<file path="src/rtl/mdu_pkg.sv">
// Shared types for the iterative multiply/divide unit: op encoding, FSM states
// and the default operand width.
package mdu_pkg;

  localparam int MDU_N = 32;

  typedef enum logic [1:0] {
    OP_MULTU = 2'b00,
    OP_MULT  = 2'b01,
    OP_DIVU  = 2'b10,
    OP_DIV   = 2'b11
  } op_e;

  typedef enum logic [1:0] {
    S_IDLE = 2'b00,
    S_RUN  = 2'b01,
    S_FIX  = 2'b10
  } state_e;

endpackage

</file>
<file path="src/rtl/mdu_step.sv">
// One iteration of the MDU datapath. The accumulator packs {hi, lo}: for
// multiply hi is the partial product and lo the multiplier (LSB first); for
// divide hi is the partial remainder and lo the dividend/quotient shift register.
module mdu_step #(
  parameter int N = 32
) (
  input  logic           div_i,
  input  logic [2*N-1:0] acc_i,
  input  logic [N-1:0]   opd_i,
  output logic [2*N-1:0] acc_o,
  output logic           qbit_o
);

  logic [N:0] sum;
  logic [N:0] shifted;
  logic [N:0] diff;

  always_comb begin
    acc_o   = acc_i;
    qbit_o  = 1'b0;
    sum     = '0;
    shifted = '0;
    diff    = '0;
    if (div_i) begin
      // Restoring step: the borrow out of the N+1 bit subtract decides the bit.
      shifted = acc_i[2*N-1:N-1];
      diff    = shifted - {1'b0, opd_i};
      qbit_o  = ~diff[N];
      acc_o   = {(qbit_o ? diff[N-1:0] : shifted[N-1:0]), acc_i[N-2:0], 1'b0};
    end else begin
      sum   = {1'b0, acc_i[2*N-1:N]} + (acc_i[0] ? {1'b0, opd_i} : '0);
      acc_o = {sum, acc_i[N-1:1]};
    end
  end

endmodule

</file>
<file path="src/rtl/mult_div_unit.sv">
// Iterative N-bit multiply/divide unit with HI/LO registers. Magnitudes are
// processed for N cycles, then signs are applied in a single FIX cycle.
module mult_div_unit
  import mdu_pkg::*;
#(
  parameter int N = MDU_N
) (
  input  logic         Clock,
  input  logic         R,
  input  logic         Start,
  input  logic [1:0]   Op,
  input  logic [N-1:0] A,
  input  logic [N-1:0] B,
  input  logic         HiWe,
  input  logic         LoWe,
  input  logic [N-1:0] WData,
  output logic         Busy,
  output logic         Done,
  output logic [N-1:0] Hi,
  output logic [N-1:0] Lo
);

  localparam int CW = $clog2(N) + 1;

  state_e         state_q, state_d;
  logic [CW-1:0]  cnt_q, cnt_d;
  logic [2*N-1:0] acc_q, acc_d;
  logic [N-1:0]   opd_q, opd_d;
  logic [N-1:0]   araw_q, araw_d;
  logic [N-1:0]   hi_q, hi_d;
  logic [N-1:0]   lo_q, lo_d;
  logic           div_q, div_d;
  logic           negq_q, negq_d;
  logic           negr_q, negr_d;
  logic           divz_q, divz_d;
  logic           done_q, done_d;

  op_e            op;
  logic           sgn_op;
  logic [N-1:0]   a_mag, b_mag;
  logic [2*N-1:0] step_acc;
  logic           step_qbit;
  logic [2*N-1:0] prod;

  assign op     = op_e'(Op);
  assign sgn_op = (op == OP_MULT) || (op == OP_DIV);
  assign a_mag  = (sgn_op && A[N-1]) ? -A : A;
  assign b_mag  = (sgn_op && B[N-1]) ? -B : B;
  assign prod   = negq_q ? -acc_q : acc_q;

  mdu_step #(.N(N)) u_step (
    .div_i  (div_q),
    .acc_i  (acc_q),
    .opd_i  (opd_q),
    .acc_o  (step_acc),
    .qbit_o (step_qbit)
  );

  always_comb begin
    state_d = state_q;
    cnt_d   = cnt_q;
    acc_d   = acc_q;
    opd_d   = opd_q;
    araw_d  = araw_q;
    hi_d    = hi_q;
    lo_d    = lo_q;
    div_d   = div_q;
    negq_d  = negq_q;
    negr_d  = negr_q;
    divz_d  = divz_q;
    done_d  = 1'b0;
    case (state_q)
      S_IDLE: begin
        if (HiWe) hi_d = WData;
        if (LoWe) lo_d = WData;
        if (Start) begin
          acc_d   = {{N{1'b0}}, a_mag};
          opd_d   = b_mag;
          araw_d  = A;
          div_d   = (op == OP_DIVU) || (op == OP_DIV);
          negq_d  = sgn_op && (A[N-1] ^ B[N-1]);
          negr_d  = sgn_op && A[N-1];
          divz_d  = ((op == OP_DIVU) || (op == OP_DIV)) && (B == '0);
          cnt_d   = '0;
          state_d = S_RUN;
        end
      end
      S_RUN: begin
        acc_d = step_acc | {{(2*N-1){1'b0}}, step_qbit};
        cnt_d = cnt_q + 1'b1;
        if (cnt_q == CW'(N-1)) state_d = S_FIX;
      end
      S_FIX: begin
        if (div_q && divz_q) begin
          lo_d = '1;
          hi_d = araw_q;
        end else if (div_q) begin
          lo_d = negq_q ? -acc_q[N-1:0] : acc_q[N-1:0];
          hi_d = negr_q ? -acc_q[2*N-1:N] : acc_q[2*N-1:N];
        end else begin
          {hi_d, lo_d} = prod;
        end
        done_d  = 1'b1;
        state_d = S_IDLE;
      end
      default: state_d = S_IDLE;
    endcase
  end

  always_ff @(posedge Clock) begin
    if (!R) begin
      state_q <= S_IDLE;
      cnt_q   <= '0;
      acc_q   <= '0;
      opd_q   <= '0;
      araw_q  <= '0;
      hi_q    <= '0;
      lo_q    <= '0;
      div_q   <= 1'b0;
      negq_q  <= 1'b0;
      negr_q  <= 1'b0;
      divz_q  <= 1'b0;
      done_q  <= 1'b0;
    end else begin
      state_q <= state_d;
      cnt_q   <= cnt_d;
      acc_q   <= acc_d;
      opd_q   <= opd_d;
      araw_q  <= araw_d;
      hi_q    <= hi_d;
      lo_q    <= lo_d;
      div_q   <= div_d;
      negq_q  <= negq_d;
      negr_q  <= negr_d;
      divz_q  <= divz_d;
      done_q  <= done_d;
    end
  end

  assign Busy = (state_q != S_IDLE);
  assign Done = done_q;
  assign Hi   = hi_q;
  assign Lo   = lo_q;

endmodule

</file>
<file path="config.mk">
export PLATFORM = ihp-sg13g2
export DESIGN_NAME = mult_div_unit
export DESIGN_NICKNAME = d
export VERILOG_FILES = /design/src/rtl/mdu_pkg.sv /design/src/rtl/mdu_step.sv /design/src/rtl/mult_div_unit.sv
export SDC_FILE = /design/constraint.sdc
export NUM_CORES = 1
export LEC_CHECK = 0
export BUFFER_PORTS_ARGS = -buffer_cell sg13g2_buf_4
export CORE_ASPECT_RATIO = 1.1
export CORE_UTILIZATION = 50
export CTS_CLUSTER_DIAMETER = 150
export DETAILED_ROUTE_END_ITERATION = 8
export PLACE_DENSITY = 0.83
export SLEW_MARGIN = 10
export SYNTH_ARGS = -nofsm -noshare
export SYNTH_HDL_FRONTEND = slang
export SYNTH_SLANG_ARGS = --single-unit
export TNS_END_PERCENT = 5
</file>
<file path="constraint.sdc">
create_clock -name Clock -period 2.9 [get_ports Clock]
set_input_delay 0.58 -clock Clock [delete_from_list [all_inputs] [get_ports Clock]]
set_output_delay 0.58 -clock Clock [all_outputs]
set_load 0.005 [all_outputs]
</file>
* Word-level counts from Yosys, hierarchy flattened *
Index checks and enable logic that the tools add are counted.

storage, ports and cells
  register bits = 205
  output and inout port bits = 66
  logic and storage cells = 75

operators by class
  reductions and logical operators = 17
  multiplexer cells = 25
  add/subtract/negate cells = 8
  eq/ne operators = 10
  bitwise logic cells = 3

operator list
  operator               number
  $mux W32               12
  $mux W64               3
  $neg A32 Y32           4
  $pmux W32 S2           2
  $pmux W64 S2           1
  $neg A64 Y64           1
  $or A64 B1 Y64         1
  $add A32 B33 Y33       1
  $sub A33 B32 Y33       1
  $logic_not A32 Y1      1
  $pmux W6 S2            1
  $reduce_and A2 Y1      5
  $ne A2 B2 Y1 const B   4
  $add A6 B1 Y6 const B  1
  $eq A2 B2 Y1 const B   3
  $eq A6 B5 Y1 const B   1
  $mux W6                1
  $reduce_bool A2 Y1     3
  $logic_and A1 B1 Y1    5
  $eq A2 B1 Y1 const B   2
  $mux W2                2
  $pmux W2 S2            1
  $logic_not A2 Y1       1
  $logic_or A1 B1 Y1     2
  3 further kinds        4

* Depth between registers and ports, before layout *
Gate-level depths: netlist of the first run.

  word-level depth = 6
  mapped depth = 18
  depth with buffers taken out = 13

* By module *
Synthesis of the first run repeated with hierarchy kept, for this count alone.

second synthesis, totals
  cell total of the unflattened synthesis = 2461
  area, all modules = 32686.9 um2

by module, submodules not included
  module         seq. area each (um2)  instances  cells an instance  area each (um2)
  mult_div_unit  10042.7               1          1609               23592.0
  mdu_step       0.0                   1          852                9094.9

* Worst setup path before layout of the first run *
No wires, ideal clock.

  path kind = in2reg
  start point = input port B[1]
  end point = register divz_q
  library setup time = 0.118 ns
  stages on the path = 18
  arrival = 2.739 ns
  required time = 2.782 ns
  path buffers = 5
  slack = 0.042 ns
  cells stage by stage = buf_1 > or4_1 > buf_2 > or4_1 > nor4_2 > and4_1 > buf_2 > and4_1 > nand2b_1 > or4_1 > buf_2 > or4_1 > buf_2 > nor4_2 > nand2b_1 > nor3_1 > nand3b_1 > nand2_1

between the ends
  word-level cells in the longest chain between the ends = 2

RTL lines
  element               RTL line              source
  from (decl)           mult_div_unit.sv:13   input logic [N-1:0] B,
  $logic_not A32 Y1     mult_div_unit.sv:83   divz_d = ((op == OP_DIVU) || (op == OP_DIV)) && (B == '0);
  $logic_and A1 B1 Y1   mult_div_unit.sv:83
  to (signal assigned)  mult_div_unit.sv:135  divz_q <= divz_d;
  to (decl)             mult_div_unit.sv:35   logic divz_q, divz_d;

No other way between the ends.
A chain may end at the register's enable or synchronous reset.

* Worst setup path in the final report of the first run *
  start point = register acc_q[3]
  end point = register hi_q[28], in the netlist Hi[28]

between the ends
  word-level cells in the longest chain between the ends = 5

RTL lines
  element                 RTL line              source
  from (decl)             mult_div_unit.sv:27   logic [2*N-1:0] acc_q, acc_d;
  from (signal assigned)  mult_div_unit.sv:114  acc_q <= '0;
  from (signal assigned)  mult_div_unit.sv:127  acc_q <= acc_d;
  $neg A64 Y64            mult_div_unit.sv:49   assign prod = negq_q ? -acc_q : acc_q;
  $mux W64                mult_div_unit.sv:49
  $mux W32                mult_div_unit.sv:97   end else if (div_q) begin
  $mux W32                mult_div_unit.sv:94   if (div_q && divz_q) begin
  $pmux W32 S2            mult_div_unit.sv:72   case (state_q)
  to (signal assigned)    mult_div_unit.sv:130  hi_q <= hi_d;
  to (decl)               mult_div_unit.sv:30   logic [N-1:0] hi_q, hi_d;

No other way between the ends.

==> results.txt, run 1 <==
Total Wirelength -> 80600 um
num rows -> 69
Synth top area share -> 32.0%
share of layout cells above drive strength 1 -> 8.03%
Final Hold Viols -> 0
post-synth top area cell -> dfrbpq_1
TritonCTS Buffers -> 31
remaining routing DRC violations -> 0
worst skew pair latency -> 0.32 ns
per-cell routed wire length -> 28.9 um
synthesis-stage register bit count -> 205
Max-slew headroom -> 74.5%
via count -> 18194
Cell Count, Final, Fillers Out -> 2791
routed length on Metal4 -> 9340 um
Max Root-Sink Buffers -> 3
net switching power -> 1740 uW
Clk pwr share -> 30.8%
first-pass GRT wire length -> 122000 um
Worst Hold Launch -> cnt_q[5]$_SDFFE_PN0P_
top-level I/O count -> 169
fillers -> 3427
Syn. warnings -> 1
worst reg2reg path depth -> 13
WHS Endpoint -> state_q[1]$_SDFFE_PN0P_
status -> finished clean
Data arrival, critical path -> 2.97 ns
Critical path buffers and inverters -> 0
kind of critical path -> flop to flop
RSZ-0062 raised after global routing -> no
Setup WS pre-CTS -> -0.0949 ns
Final ANT Viol Nets -> 0
CP max stage delay -> 0.35 ns
Netlist cell types -> 35
dpl cells -> 2756
Cell Area, Synth -> 31400 sq um
Die X -> 274 um
Reg2Reg Capture Point -> Hi[28]$_SDFFE_PN0P_
DRT Pass-1 Iters -> 5
max-fanout violation count -> 0
Max Fanout on Critical Path -> 5
period utilization -> 96.7%
Reg2Reg Launch Point -> acc_q[3]$_SDFFE_PN0P_
Hold Crit Class -> flop to flop
P_int -> 6130 uW
largest net degree at the start of global routing -> 9
n_diodes -> 0
vias in the first global route -> 16792
CP Launch Type -> flop
Finish-stage setup viols -> 0
sw frac -> 22.1%
Metal3 WL -> 31400 um
P_leak -> 1.82 uW
CTS tree -> done
Worst Hold Depth -> 1
P per Cell Area -> 218 nW/um^2
Syn Inst Count -> 2445
Tap Count -> 0
die area -> 81600 sq um
die height -> 298 um
Main synth FF type -> dfrbpq_1
initial antenna violation count -> 0
Area growth, synth to finish -> 15.3%
fin nets -> 2893
worst vdd ir -> 0.00462 V
sequential power share -> 52.6%
MaxCap Viol Count -> 0
f_max -> 0.357 GHz
final worst slack -> 0.0970 ns
Synth area leaders -> dfrbpq_1 (32%), o21ai_1 (10%), xnor2_1 (7.9%)
wire length on Metal2 -> 39700 um
Initial Utilization -> 50.5%
Top delay family on crit path -> simple AND/OR/NAND/NOR gates
Worst path slowest cell -> or4_1
Clock Pin Slew Worst Setup and Hold Paths -> 0.03 ns
Detail Placement HPWL -> 66400 um
sequential share of the synthesized area -> 32.0%
GRT overflow -> 0
Port Buffers -> 168
clock net sink count -> 205
CTS root buffer -> buf_8
GRT Total Usage -> 12.6%
fin crit period -> 2.80 ns
CP Capture Type -> flop
clk_skew -> 0.0210 ns
drt first-iter violations -> 1664
CTS H-tree lvls -> 2
CP cell instances -> or4_1 -> nor4_2 -> nand4_1 -> or4_1 -> o21ai_1 -> nand4_1 -> nor4_2 -> nand2b_2 -> nand3b_1 -> o21ai_1 -> xnor2_1 -> a221oi_1 -> nor2b_1
via/cell ratio -> 6.52
WP data required -> 3.07 ns
core box area -> 62200 sq um
pins over their slew limit -> 0
Gate power share -> 16.6%
flop-to-flop setup slack -> 0.1 ns
Synth Area per Inst -> 12.8 sq um
Slew @ Worst Pin -> 0.638 ns
GPL Wtd Cong -> 0.537
[flip-flops by register name (all words and copies together) (netlist names)]
| register | cells |
|---|---|
| araw_q | 32 |
| acc_q | 64 |
| Done | 1 |
| negr_q | 1 |
| opd_q | 32 |
| state_q | 2 |
| divz_q | 1 |
| cnt_q | 6 |
| Lo | 32 |
| negq_q | 1 |
| Hi | 32 |
| div_q | 1 |
[what timing repair did]
item / CTS / global route
setup buffers: 0 / 1
hold buffers: 0 / 0
setup endpoints to repair: 0 / 6
resized for setup: 0 / 1
endpoints found under the hold margin: 0 / 0
[routing by layer]
metal	vias up	GRT usage, %	share of wire, %
Metal5	-	0	0.14
Metal2	8195	33.4	49
Metal1	8826	-	-
Metal4	16	1.62	12
Metal3	1157	17.4	39
[Yosys cell counts (4+ instances only)]
cell type  instances
nor3_1            50
buf_4              7
or3_1              5
a21oi_1          151
inv_1             90
xor2_1            70
nand3b_1           9
xnor2_1          170
and2_1           121
nand4_1           21
a22oi_1           82
dfrbpq_1         205
and3_1            10
or4_1             10
a221oi_1          47
buf_1            273
buf_2             28
nor2b_1           59
or2_1             23
nand2b_1          61
a21o_1            12
and4_1             4
o21ai_1          346
nor4_1            19
nor4_2             7
nor2_1           152
nand3_1           45
nand2_1          303
mux2_1            59
[cell type report]
| cell class | instances | area [sq um] | share of cell area, % |
|---|---|---|---|
| multi-input cells | 1840 | 18500 | 51.1 |
| clock buffers | 34 | 1410 | 3.90 |
| flip-flops and latches | 205 | 10000 | 27.7 |
| inverters | 90 | 490 | 1.35 |
| tie cells | 205 | 1490 | 4.11 |
| repair buffers | 417 | 4270 | 11.8 |
[per-stage QoR]
| stage | power (uW) | hold slack (ns) | instance area, sq um | utilization (%) | TNS (ns) |
|---|---|---|---|---|---|
| finish | 7880 | 0.306 | 36200 | 58.2 | 0 |
| global route | 8110 | 0.335 | 36200 | 58.2 | 0 |
| CTS | 7850 | 0.306 | 36200 | 58.2 | 0 |
| detailed placement | 5450 | 0.297 | 34800 | 55.9 | -0.308 |
| global placement | 5410 | 0.287 | 34800 | 55.9 | -0.0159 |
| floorplan | 5030 | 0.274 | 32900 | - | 0 |
[power by group through the flow]
stage	Combinational, uW	Sequential [uW]	Clock (uW)
after floorplan	948	4080	0
after global placement	1240	4170	0
after detailed placement	1280	4170	0
after CTS	1290	4140	2420
after global routing	1430	4160	2530
final	1310	4140	2430
[cells in the final DEF, fill, tap and decap left out]
| cell type | instances |
|---|---|
| nand4_1 | 21 |
| nor4_1 | 18 |
| buf_4 | 170 |
| a22oi_1 | 82 |
| a21oi_1 | 151 |
| xnor2_1 | 170 |
| and3_2 | 1 |
| buf_2 | 8 |
| nor3_1 | 50 |
| or3_1 | 5 |
| inv_1 | 90 |
| a221oi_1 | 47 |
| a21oi_2 | 1 |
| and2_1 | 121 |
| a21o_1 | 12 |
| or4_1 | 10 |
| tiehi | 205 |
| dfrbpq_1 | 205 |
| and4_1 | 4 |
| buf_1 | 239 |
| and3_1 | 10 |
| nand3b_1 | 9 |
| xor2_1 | 70 |
| nand2b_1 | 61 |
| nor2b_1 | 59 |
| buf_16 | 28 |
| or2_1 | 23 |
| nor2_1 | 152 |
| nand2b_2 | 1 |
| nand2_1 | 303 |
| mux2_1 | 59 |
| o21ai_1 | 346 |
| nor4_2 | 8 |
| nor3_2 | 1 |
| buf_8 | 6 |
| nand3_1 | 45 |
[cells by family after synthesis]
family	synth area share, %
AOI/OAI and AO/OA	19.9
DFF	32.0
other	0.0231
xor gates and xnor gates	11.1
buffers and inverters	9.08
muxes	3.41
and+or+nand+nor	24.5
[how the worst max path moves through the flow]
stage | start | end | slack, ns | cells after the start
2_1_floorplan | B[1] | divz_q$_SDFFE_PN0P_ | 0.04 | 18
3_3_place_gp | B[0] | opd_q[26]$_SDFFE_PN0P_ | -0.009 | 15
3_5_place_dp | B[0] | divz_q$_SDFFE_PN0P_ | -0.09 | 14
4_1_cts | acc_q[2]$_SDFFE_PN0P_ | Hi[28]$_SDFFE_PN0P_ | 0.16 | 13
5_1_grt | acc_q[0]$_SDFFE_PN0P_ | acc_q[51]$_SDFFE_PN0P_ | 0.004 | 16
6_report | acc_q[3]$_SDFFE_PN0P_ | Hi[28]$_SDFFE_PN0P_ | 0.1 | 13
Power figures use the tool's default switching activity.
==> run 2, diff against run 1 <==
--- a/config.mk
+++ b/config.mk
@@ -11,8 +11,10 @@
 export CTS_CLUSTER_DIAMETER = 150
 export DETAILED_ROUTE_END_ITERATION = 8
 export PLACE_DENSITY = 0.83
+export RECOVER_POWER = 100
 export SLEW_MARGIN = 10
 export SYNTH_ARGS = -nofsm -noshare
 export SYNTH_HDL_FRONTEND = slang
+export SYNTH_HIERARCHICAL = 1
 export SYNTH_SLANG_ARGS = --single-unit
 export TNS_END_PERCENT = 5
==> run 2 against run 1 <==
The flow now finishes with violations (setup timing). Hold slack lost 0.018 ns. Combinational power grew 31%. Sequential power grew 2%. Critical path depth grew 24. Synthesized area grew 4.1%. Critical path type unchanged. Largest cell class unchanged.
==> results.txt, run 2 <==
Synth area leaders -> dfrbpq_1 (31%), o21ai_1 (6.9%), a21oi_1 (5.7%)
Compound-Gate Fraction of Synth Area -> 19.4% (-0.48 points)
first-pass GRT wire length -> 140000 um (+15%)
Syn. warnings -> 4 (+3)
Initial Utilization -> 50.8% (+0.30 points)
CP most frequent cell -> buf_1
die area -> 84500 sq um (+3.6%)
mux share of post-synthesis cell area -> 2.94% (-0.47 points)
xor/xnor share of the synthesized area -> 8.35% (-2.7 points)
max-fanout violation count -> 0 (unchanged)
Area growth, synth to finish -> 19.6%
CTS H-tree lvls -> 2 (unchanged)
Main synth FF type -> dfrbpq_1
Clock Pin Slew Worst Setup and Hold Paths -> 0.03 ns (about the same)
dpl cells -> 2993 (+8.6%)
Placed Area -> 37100 sq um (+6.6%)
TritonCTS Buffers -> 31 (unchanged)
Critical path buffers and inverters -> 29 (+29)
remaining routing DRC violations -> 0 (unchanged)
GRT overflow -> 0 (unchanged)
max reg flops -> 64 (unchanged)
failing checks -> setup timing
GPL Wtd Cong -> 0.548 (+2.1%)
pins over their slew limit -> 0 (unchanged)
Die X -> 279 um (+1.8%)
clock net sink count -> 205 (unchanged)
CP max stage delay -> 0.21 ns (-0.14 ns)
Total Wirelength -> 93500 um (+16%)
post-synth top area cell -> dfrbpq_1
Final ANT Viol Nets -> 0 (unchanged)
synthesis-stage register bit count -> 205 (unchanged)
hold_buf cts -> 0 (unchanged)
worst vdd ir -> 0.0129 V (+180%)
Top delay family on crit path -> buffers and inverters
initial antenna violation count -> 0 (unchanged)
simple logic cell fraction of the synthesized area -> 28.7% (+4.2 points)
Max Root-Sink Buffers -> 3 (unchanged)
die height -> 303 um (+1.8%)
Synth Area per Inst -> 13.3 sq um (+3.4%)
Syn Inst Count -> 2461 (+0.65%)
clk_skew -> 0.0209 ns (-0.000177 ns)
Finish-stage setup viols -> 33 (+33)
largest net degree at the start of global routing -> 9 (unchanged)
RSZ-0062 raised after global routing -> yes
CP Capture Type -> flop
n_diodes -> 0 (unchanged)
via count -> 21127 (+16%)
Slew @ Worst Pin -> 0.565 ns (-0.0734 ns)
final worst slack -> -0.417 ns (-0.514 ns)
CTS tree -> done
Overall Power -> 8380 uW (+6.3%)
worst skew pair latency -> 0.33 ns (about the same)
Cell Area, Synth -> 32700 sq um (+4.1%)
Tap Count -> 0 (unchanged)
status -> finished with violations
P_leak -> 1.81 uW (-0.94%)
routed length on Metal4 -> 13900 um (+48%)
num rows -> 70 (+1.4%)
GRT Total Usage -> 14.0% (+1.4 points)
Detail Placement HPWL -> 73000 um (+9.9%)
share of layout cells above drive strength 1 -> 8.39% (+0.36 points)
fin crit period -> 3.32 ns (+0.514 ns)
top-level I/O count -> 169 (unchanged)
most frequent cells in the layout -> buf_1 (447), nand2_1 (255), o21ai_1 (248), nor2_1 (207), tiehi (205)
per-cell routed wire length -> 30.2 um (+4.5%)
Max Fanout on Critical Path -> 5 (unchanged)
CTS root buffer -> buf_8
core box area -> 64400 sq um (+3.5%)
Final Cell Area -> 39100 sq um (+8.0%)
period utilization -> 114% (+18 points)
WP data required -> 3.11 ns (+0.04 ns)
Largest Register -> acc_q
Synth top area share -> 30.7% (-1.3 points)
vias in the first global route -> 19454 (+16%)
via/cell ratio -> 6.82 (+4.6%)
fin nets -> 3201 (+11%)
most common cell after layout, fill and taps aside -> buf_1
sequential share of the synthesized area -> 30.7% (-1.3 points)
Max-slew headroom -> 77.5% (+2.9 points)
DRT Pass-1 Iters -> 5 (unchanged)
Data arrival, critical path -> 3.53 ns (+0.56 ns)
Final Hold Viols -> 0 (unchanged)
Hold Crit Class -> flop to flop
Netlist cell types -> 45 (+29%)
drt first-iter violations -> 2169 (+30%)
Worst path slowest cell -> dfrbpq_2
Fin Setup TNS -> -10.92 ns (-10.92 ns)
CP Launch Type -> flop
Port Buffers -> 168 (unchanged)
main combinational cell family by area after synthesis -> simple AND/OR/NAND/NOR gates
wire length on Metal2 -> 42200 um (+6.4%)
P per Cell Area -> 214 nW/um^2 (-1.5%)
Cell Count, Final, Fillers Out -> 3099 (+11%)
top cells by count, synth -> nand2_1 (255), o21ai_1 (248), nor2_1 (219)
Metal3 WL -> 37200 um (+18%)
MaxCap Viol Count -> 0 (unchanged)
kind of critical path -> flop to flop
f_max -> 0.301 GHz (-15%)
cell with the most instances after synthesis -> nand2_1
run 2: cell types whose count changed after synthesis, moves of 46 or more:
cell     previous run  this run
buf_1             273       172
nor2_1            152       219
and2_1            121        26
nand2_1           303       255
o21ai_1           346       248
xnor2_1           170       124
a21oi_1           151       206
run 2: logic make-up after synthesis:
family | after synthesis
AND/OR/NAND/NOR | 1029
AO/OA/AOI/OAI | 632
flip-flops | 205
other | 1
buffers and inverters | 353
XOR/XNOR | 188
multiplexers | 53
run 2: cell type report:
cell class	instances	area (sq um)
sequential	205	10100
inverter	103	582
timing repair buffer	650	6120
fill	3389	25300
tie	205	1490
multi-input combinational	1902	19400
clock buffer	34	1410
run 2: path summary, 6_finish.rpt:
path                                              from                endpoint  slack [ns]  cells after the start
worst max-delay path            acc_q[35]$_SDFFE_PN0P_  acc_q[40]$_SDFFE_PN0P_       -0.42                     37
worst max register to register  acc_q[35]$_SDFFE_PN0P_  acc_q[40]$_SDFFE_PN0P_       -0.42                     37
worst min register to register     Hi[12]$_SDFFE_PN0P_     Hi[12]$_SDFFE_PN0P_        0.29                      2
worst min-delay path               Hi[12]$_SDFFE_PN0P_     Hi[12]$_SDFFE_PN0P_        0.29                      2
run 2: routing by layer:
metal	up-vias	part of all wire [%]	track usage, %
Metal1	9769	-	-
Metal3	1685	40	19.5
Metal4	46	15	3.76
Metal2	9627	45	34.5
Metal5	-	0.26	0
run 2: stage by stage:
step	hold WS, ns	worst slack [ns]	util (%)
6_report	0.287	-0.417	60.7
3_3_place_gp	0.282	-0.197	57.6
2_1_floorplan	0.266	0.000910	-
3_5_place_dp	0.293	-0.277	57.6
5_1_grt	0.307	-0.530	60.7
4_1_cts	0.300	-0.195	60.9
run 2: timing repair:
action / CTS / global route
setup buffers: 81 / 9
resized for setup: 26 / 28
pin swaps: 21 / 30
endpoints found under the setup margin: 33 / 33
run 2: power breakdown:
group          internal (uW)  switching, uW  total (uW)
sequential              4070            141        4210
combinational            715            999        1720
clock                   1550            905        2450
total                   6330           2050        8380
run 2: worst reg2reg max path: cells and delay by family, from the launching register on:
family / cells / stage delay (ns)
buffers and inverters: 29 / 2.10
AO/OA/AOI/OAI: 3 / 0.37
AND/OR/NAND/NOR: 3 / 0.29
XOR/XNOR: 2 / 0.23
flip-flops: 1 / 0.21
==> run 3, diff against run 2 <==
--- a/config.mk
+++ b/config.mk
@@ -8,6 +8,7 @@
 export BUFFER_PORTS_ARGS = -buffer_cell sg13g2_buf_4
 export CORE_ASPECT_RATIO = 1.1
 export CORE_UTILIZATION = 50
+export CTS_BUF_LIST = sg13g2_buf_2 sg13g2_buf_4 sg13g2_buf_8
 export CTS_CLUSTER_DIAMETER = 150
 export DETAILED_ROUTE_END_ITERATION = 8
 export PLACE_DENSITY = 0.83
==> run 3 against run 2 <==
The flow still finishes with violations (setup timing). Design area fell by 1.6%. Largest power group unchanged. Fmax increased by 3.2%. Global-route usage decreased by 0.30 points. Flip-flop and latch count unchanged. Non-clock buffer count rose by 6.
==> results.txt, run 3 (synthesis gave the netlist of run 2 again) <==
Detail Placement HPWL -> 73000 um (unchanged)
RSZ-0062 raised after global routing -> yes
n_diodes -> 0 (unchanged)
TritonCTS Buffers -> 31 (unchanged)
Die X -> 279 um (unchanged)
Gate power share -> 22.6% (+2.1 points)
WP data required -> 3.07 ns (-0.04 ns)
final worst slack -> -0.314 ns (+0.103 ns)
Area growth, synth to finish -> 17.8%
Clk pwr share -> 21.7% (-7.6 points)
dpl cells -> 2993 (unchanged)
remaining routing DRC violations -> 0 (unchanged)
net switching power -> 1910 uW (-6.6%)
CTS H-tree lvls -> 2 (unchanged)
most common cell after layout, fill and taps aside -> buf_1
worst skew pair latency -> 0.29 ns (-0.04 ns)
pins over their slew limit -> 0 (unchanged)
vias in the first global route -> 19342 (-0.58%)
sw frac -> 25.3% (+0.88 points)
kind of critical path -> flop to flop
CTS root buffer -> buf_8
CTS tree -> done
clock net sink count -> 205 (unchanged)
GR peak layer -> Metal2
max reg flops -> 64 (unchanged)
period utilization -> 111% (-3.5 points)
f_max -> 0.311 GHz (+3.2%)
Clock Pin Slew Worst Setup and Hold Paths -> 0.04 ns (about the same)
Max-slew headroom -> 78.2% (+0.74 points)
per-cell routed wire length -> 29.7 um (-1.7%)
P per Cell Area -> 196 nW/um^2 (-8.4%)
Finish-stage setup viols -> 33 (unchanged)
drt first-iter violations -> 2108 (-2.8%)
worst vdd ir -> 0.00758 V (-41%)
first-pass GRT wire length -> 137000 um (-1.8%)
CP Capture Type -> flop
Metal2 usage -> 33.6% (-0.92 points)
fin crit period -> 3.21 ns (-0.103 ns)
GRT Total Usage -> 13.7% (-0.30 points)
Overall Power -> 7550 uW (-9.8%)
Max Root-Sink Buffers -> 3 (unchanged)
Final Hold Viols -> 0 (unchanged)
flop-to-flop setup slack -> -0.31 ns (+0.10 ns)
sequential power share -> 55.7% (+5.4 points)
P_leak -> 1.82 uW (+0.68%)
Tap Count -> 0 (unchanged)
status -> finished with violations
most frequent cells in the layout -> buf_1 (454), nand2_1 (253), o21ai_1 (248), nor2_1 (207), tiehi (205)
Port Buffers -> 168 (unchanged)
Total Wirelength -> 92100 um (-1.5%)
num rows -> 70 (unchanged)
top-level I/O count -> 169 (unchanged)
GPL Wtd Cong -> 0.548 (unchanged)
GRT overflow -> 0 (unchanged)
Hold Crit Class -> flop to flop
Data arrival, critical path -> 3.38 ns (-0.15 ns)
die area -> 84500 sq um (unchanged)
failing checks -> setup timing
fin util -> 59.8% (-0.96 points)
GR Layer Usage Metal3 -> 19.4% (-0.13 points)
Max Fanout on Critical Path -> 7 (+2)
Largest Register -> acc_q
via/cell ratio -> 6.76 (-0.86%)
die height -> 303 um (unchanged)
share of layout cells above drive strength 1 -> 8.15% (-0.24 points)
grt Metal4 use -> 3.51% (-0.24 points)
initial antenna violation count -> 0 (unchanged)
CP Launch Type -> flop
Cell Count, Final, Fillers Out -> 3105 (+0.19%)
P_int -> 5640 uW (-11%)
via count -> 20985 (-0.67%)
Initial Utilization -> 50.8% (unchanged)
fin nets -> 3207 (+0.19%)
core box area -> 64400 sq um (unchanged)
Fin Setup TNS -> -8.84 ns (+2.09 ns)
Slew @ Worst Pin -> 0.546 ns (-0.0186 ns)
MaxCap Viol Count -> 0 (unchanged)
largest net degree at the start of global routing -> 9 (unchanged)
clk_skew -> 0.0151 ns (-0.00579 ns)
Final ANT Viol Nets -> 0 (unchanged)
WHS -> 0.288 ns (+0.000780 ns)
max-fanout violation count -> 0 (unchanged)
DRT Pass-1 Iters -> 5 (unchanged)
[run 3: changes by cell type in the layout (fill, tap and decap cells not counted), sizes merged]
cell,previous run,this run
buf,620,626
[run 3: final timing paths]
path,start,to,depth (start not counted)
worst max-delay path,opd_q[1]$_SDFFE_PN0P_,acc_q[37]$_SDFFE_PN0P_,21
worst min-delay path,Hi[12]$_SDFFE_PN0P_,Hi[12]$_SDFFE_PN0P_,2
worst min register to register,Hi[12]$_SDFFE_PN0P_,Hi[12]$_SDFFE_PN0P_,2
worst max register to register,opd_q[1]$_SDFFE_PN0P_,acc_q[37]$_SDFFE_PN0P_,21
[run 3: per-layer routing]
| metal | wire (um) | up-vias | part of all wire [%] |
|---|---|---|---|
| Metal5 | 258 | - | 0.28 |
| Metal4 | 13100 | 46 | 14 |
| Metal3 | 36800 | 1576 | 40 |
| Metal2 | 41900 | 9585 | 46 |
| Metal1 | - | 9778 | - |
[run 3: critical path, cell delays in order, from the launching register on]
cell and delay, ns:
dfrbpq_2 0.24, nand2b_2 0.07, a221oi_1 0.21, or3_2 0.17
a221oi_1 0.12, nor4_2 0.14, or4_1 0.15, a221oi_1 0.09
buf_2 0.12, or4_1 0.19, a22oi_1 0.18, a221oi_1 0.14
or3_2 0.21, a221oi_1 0.21, xor2_1 0.23, buf_8 0.16
buf_16 0.08, nor2_2 0.03, xnor2_1 0.09, a21oi_1 0.10
a22oi_1 0.09, inv_1 0.06
[run 3: repair_timing]
item,CTS,global route
hold buffers,0,0
pin swaps,25,30
setup buffers,81,15
setup endpoints to repair,33,33
resized for setup,21,30
[run 3: cell type report]
type / instances / area (sq um)
clock buffer: 34 / 802
fill: 3464 / 25900
inverter: 103 / 582
multi-input combinational: 1902 / 19400
sequential: 205 / 10100
tie: 205 / 1490
timing repair buffer: 656 / 6150
[run 3: power by group through the flow]
stage          Clock, uW  Sequential, uW  Combinational (uW)
3_5_place_dp           0            4240                1590
5_1_grt             1740            4220                1850
3_3_place_gp           0            4230                1540
6_report            1640            4210                1710
2_1_floorplan          0            4170                1090
4_1_cts             1620            4200                1650
[run 3: through the flow]
step                      worst slack, ns  cell area, sq um
after CTS                          -0.173             38500
after detailed placement           -0.277             37100
after global placement             -0.197             37100
final                              -0.314             38500
after global routing               -0.483             38500
after floorplan                  0.000910             34200
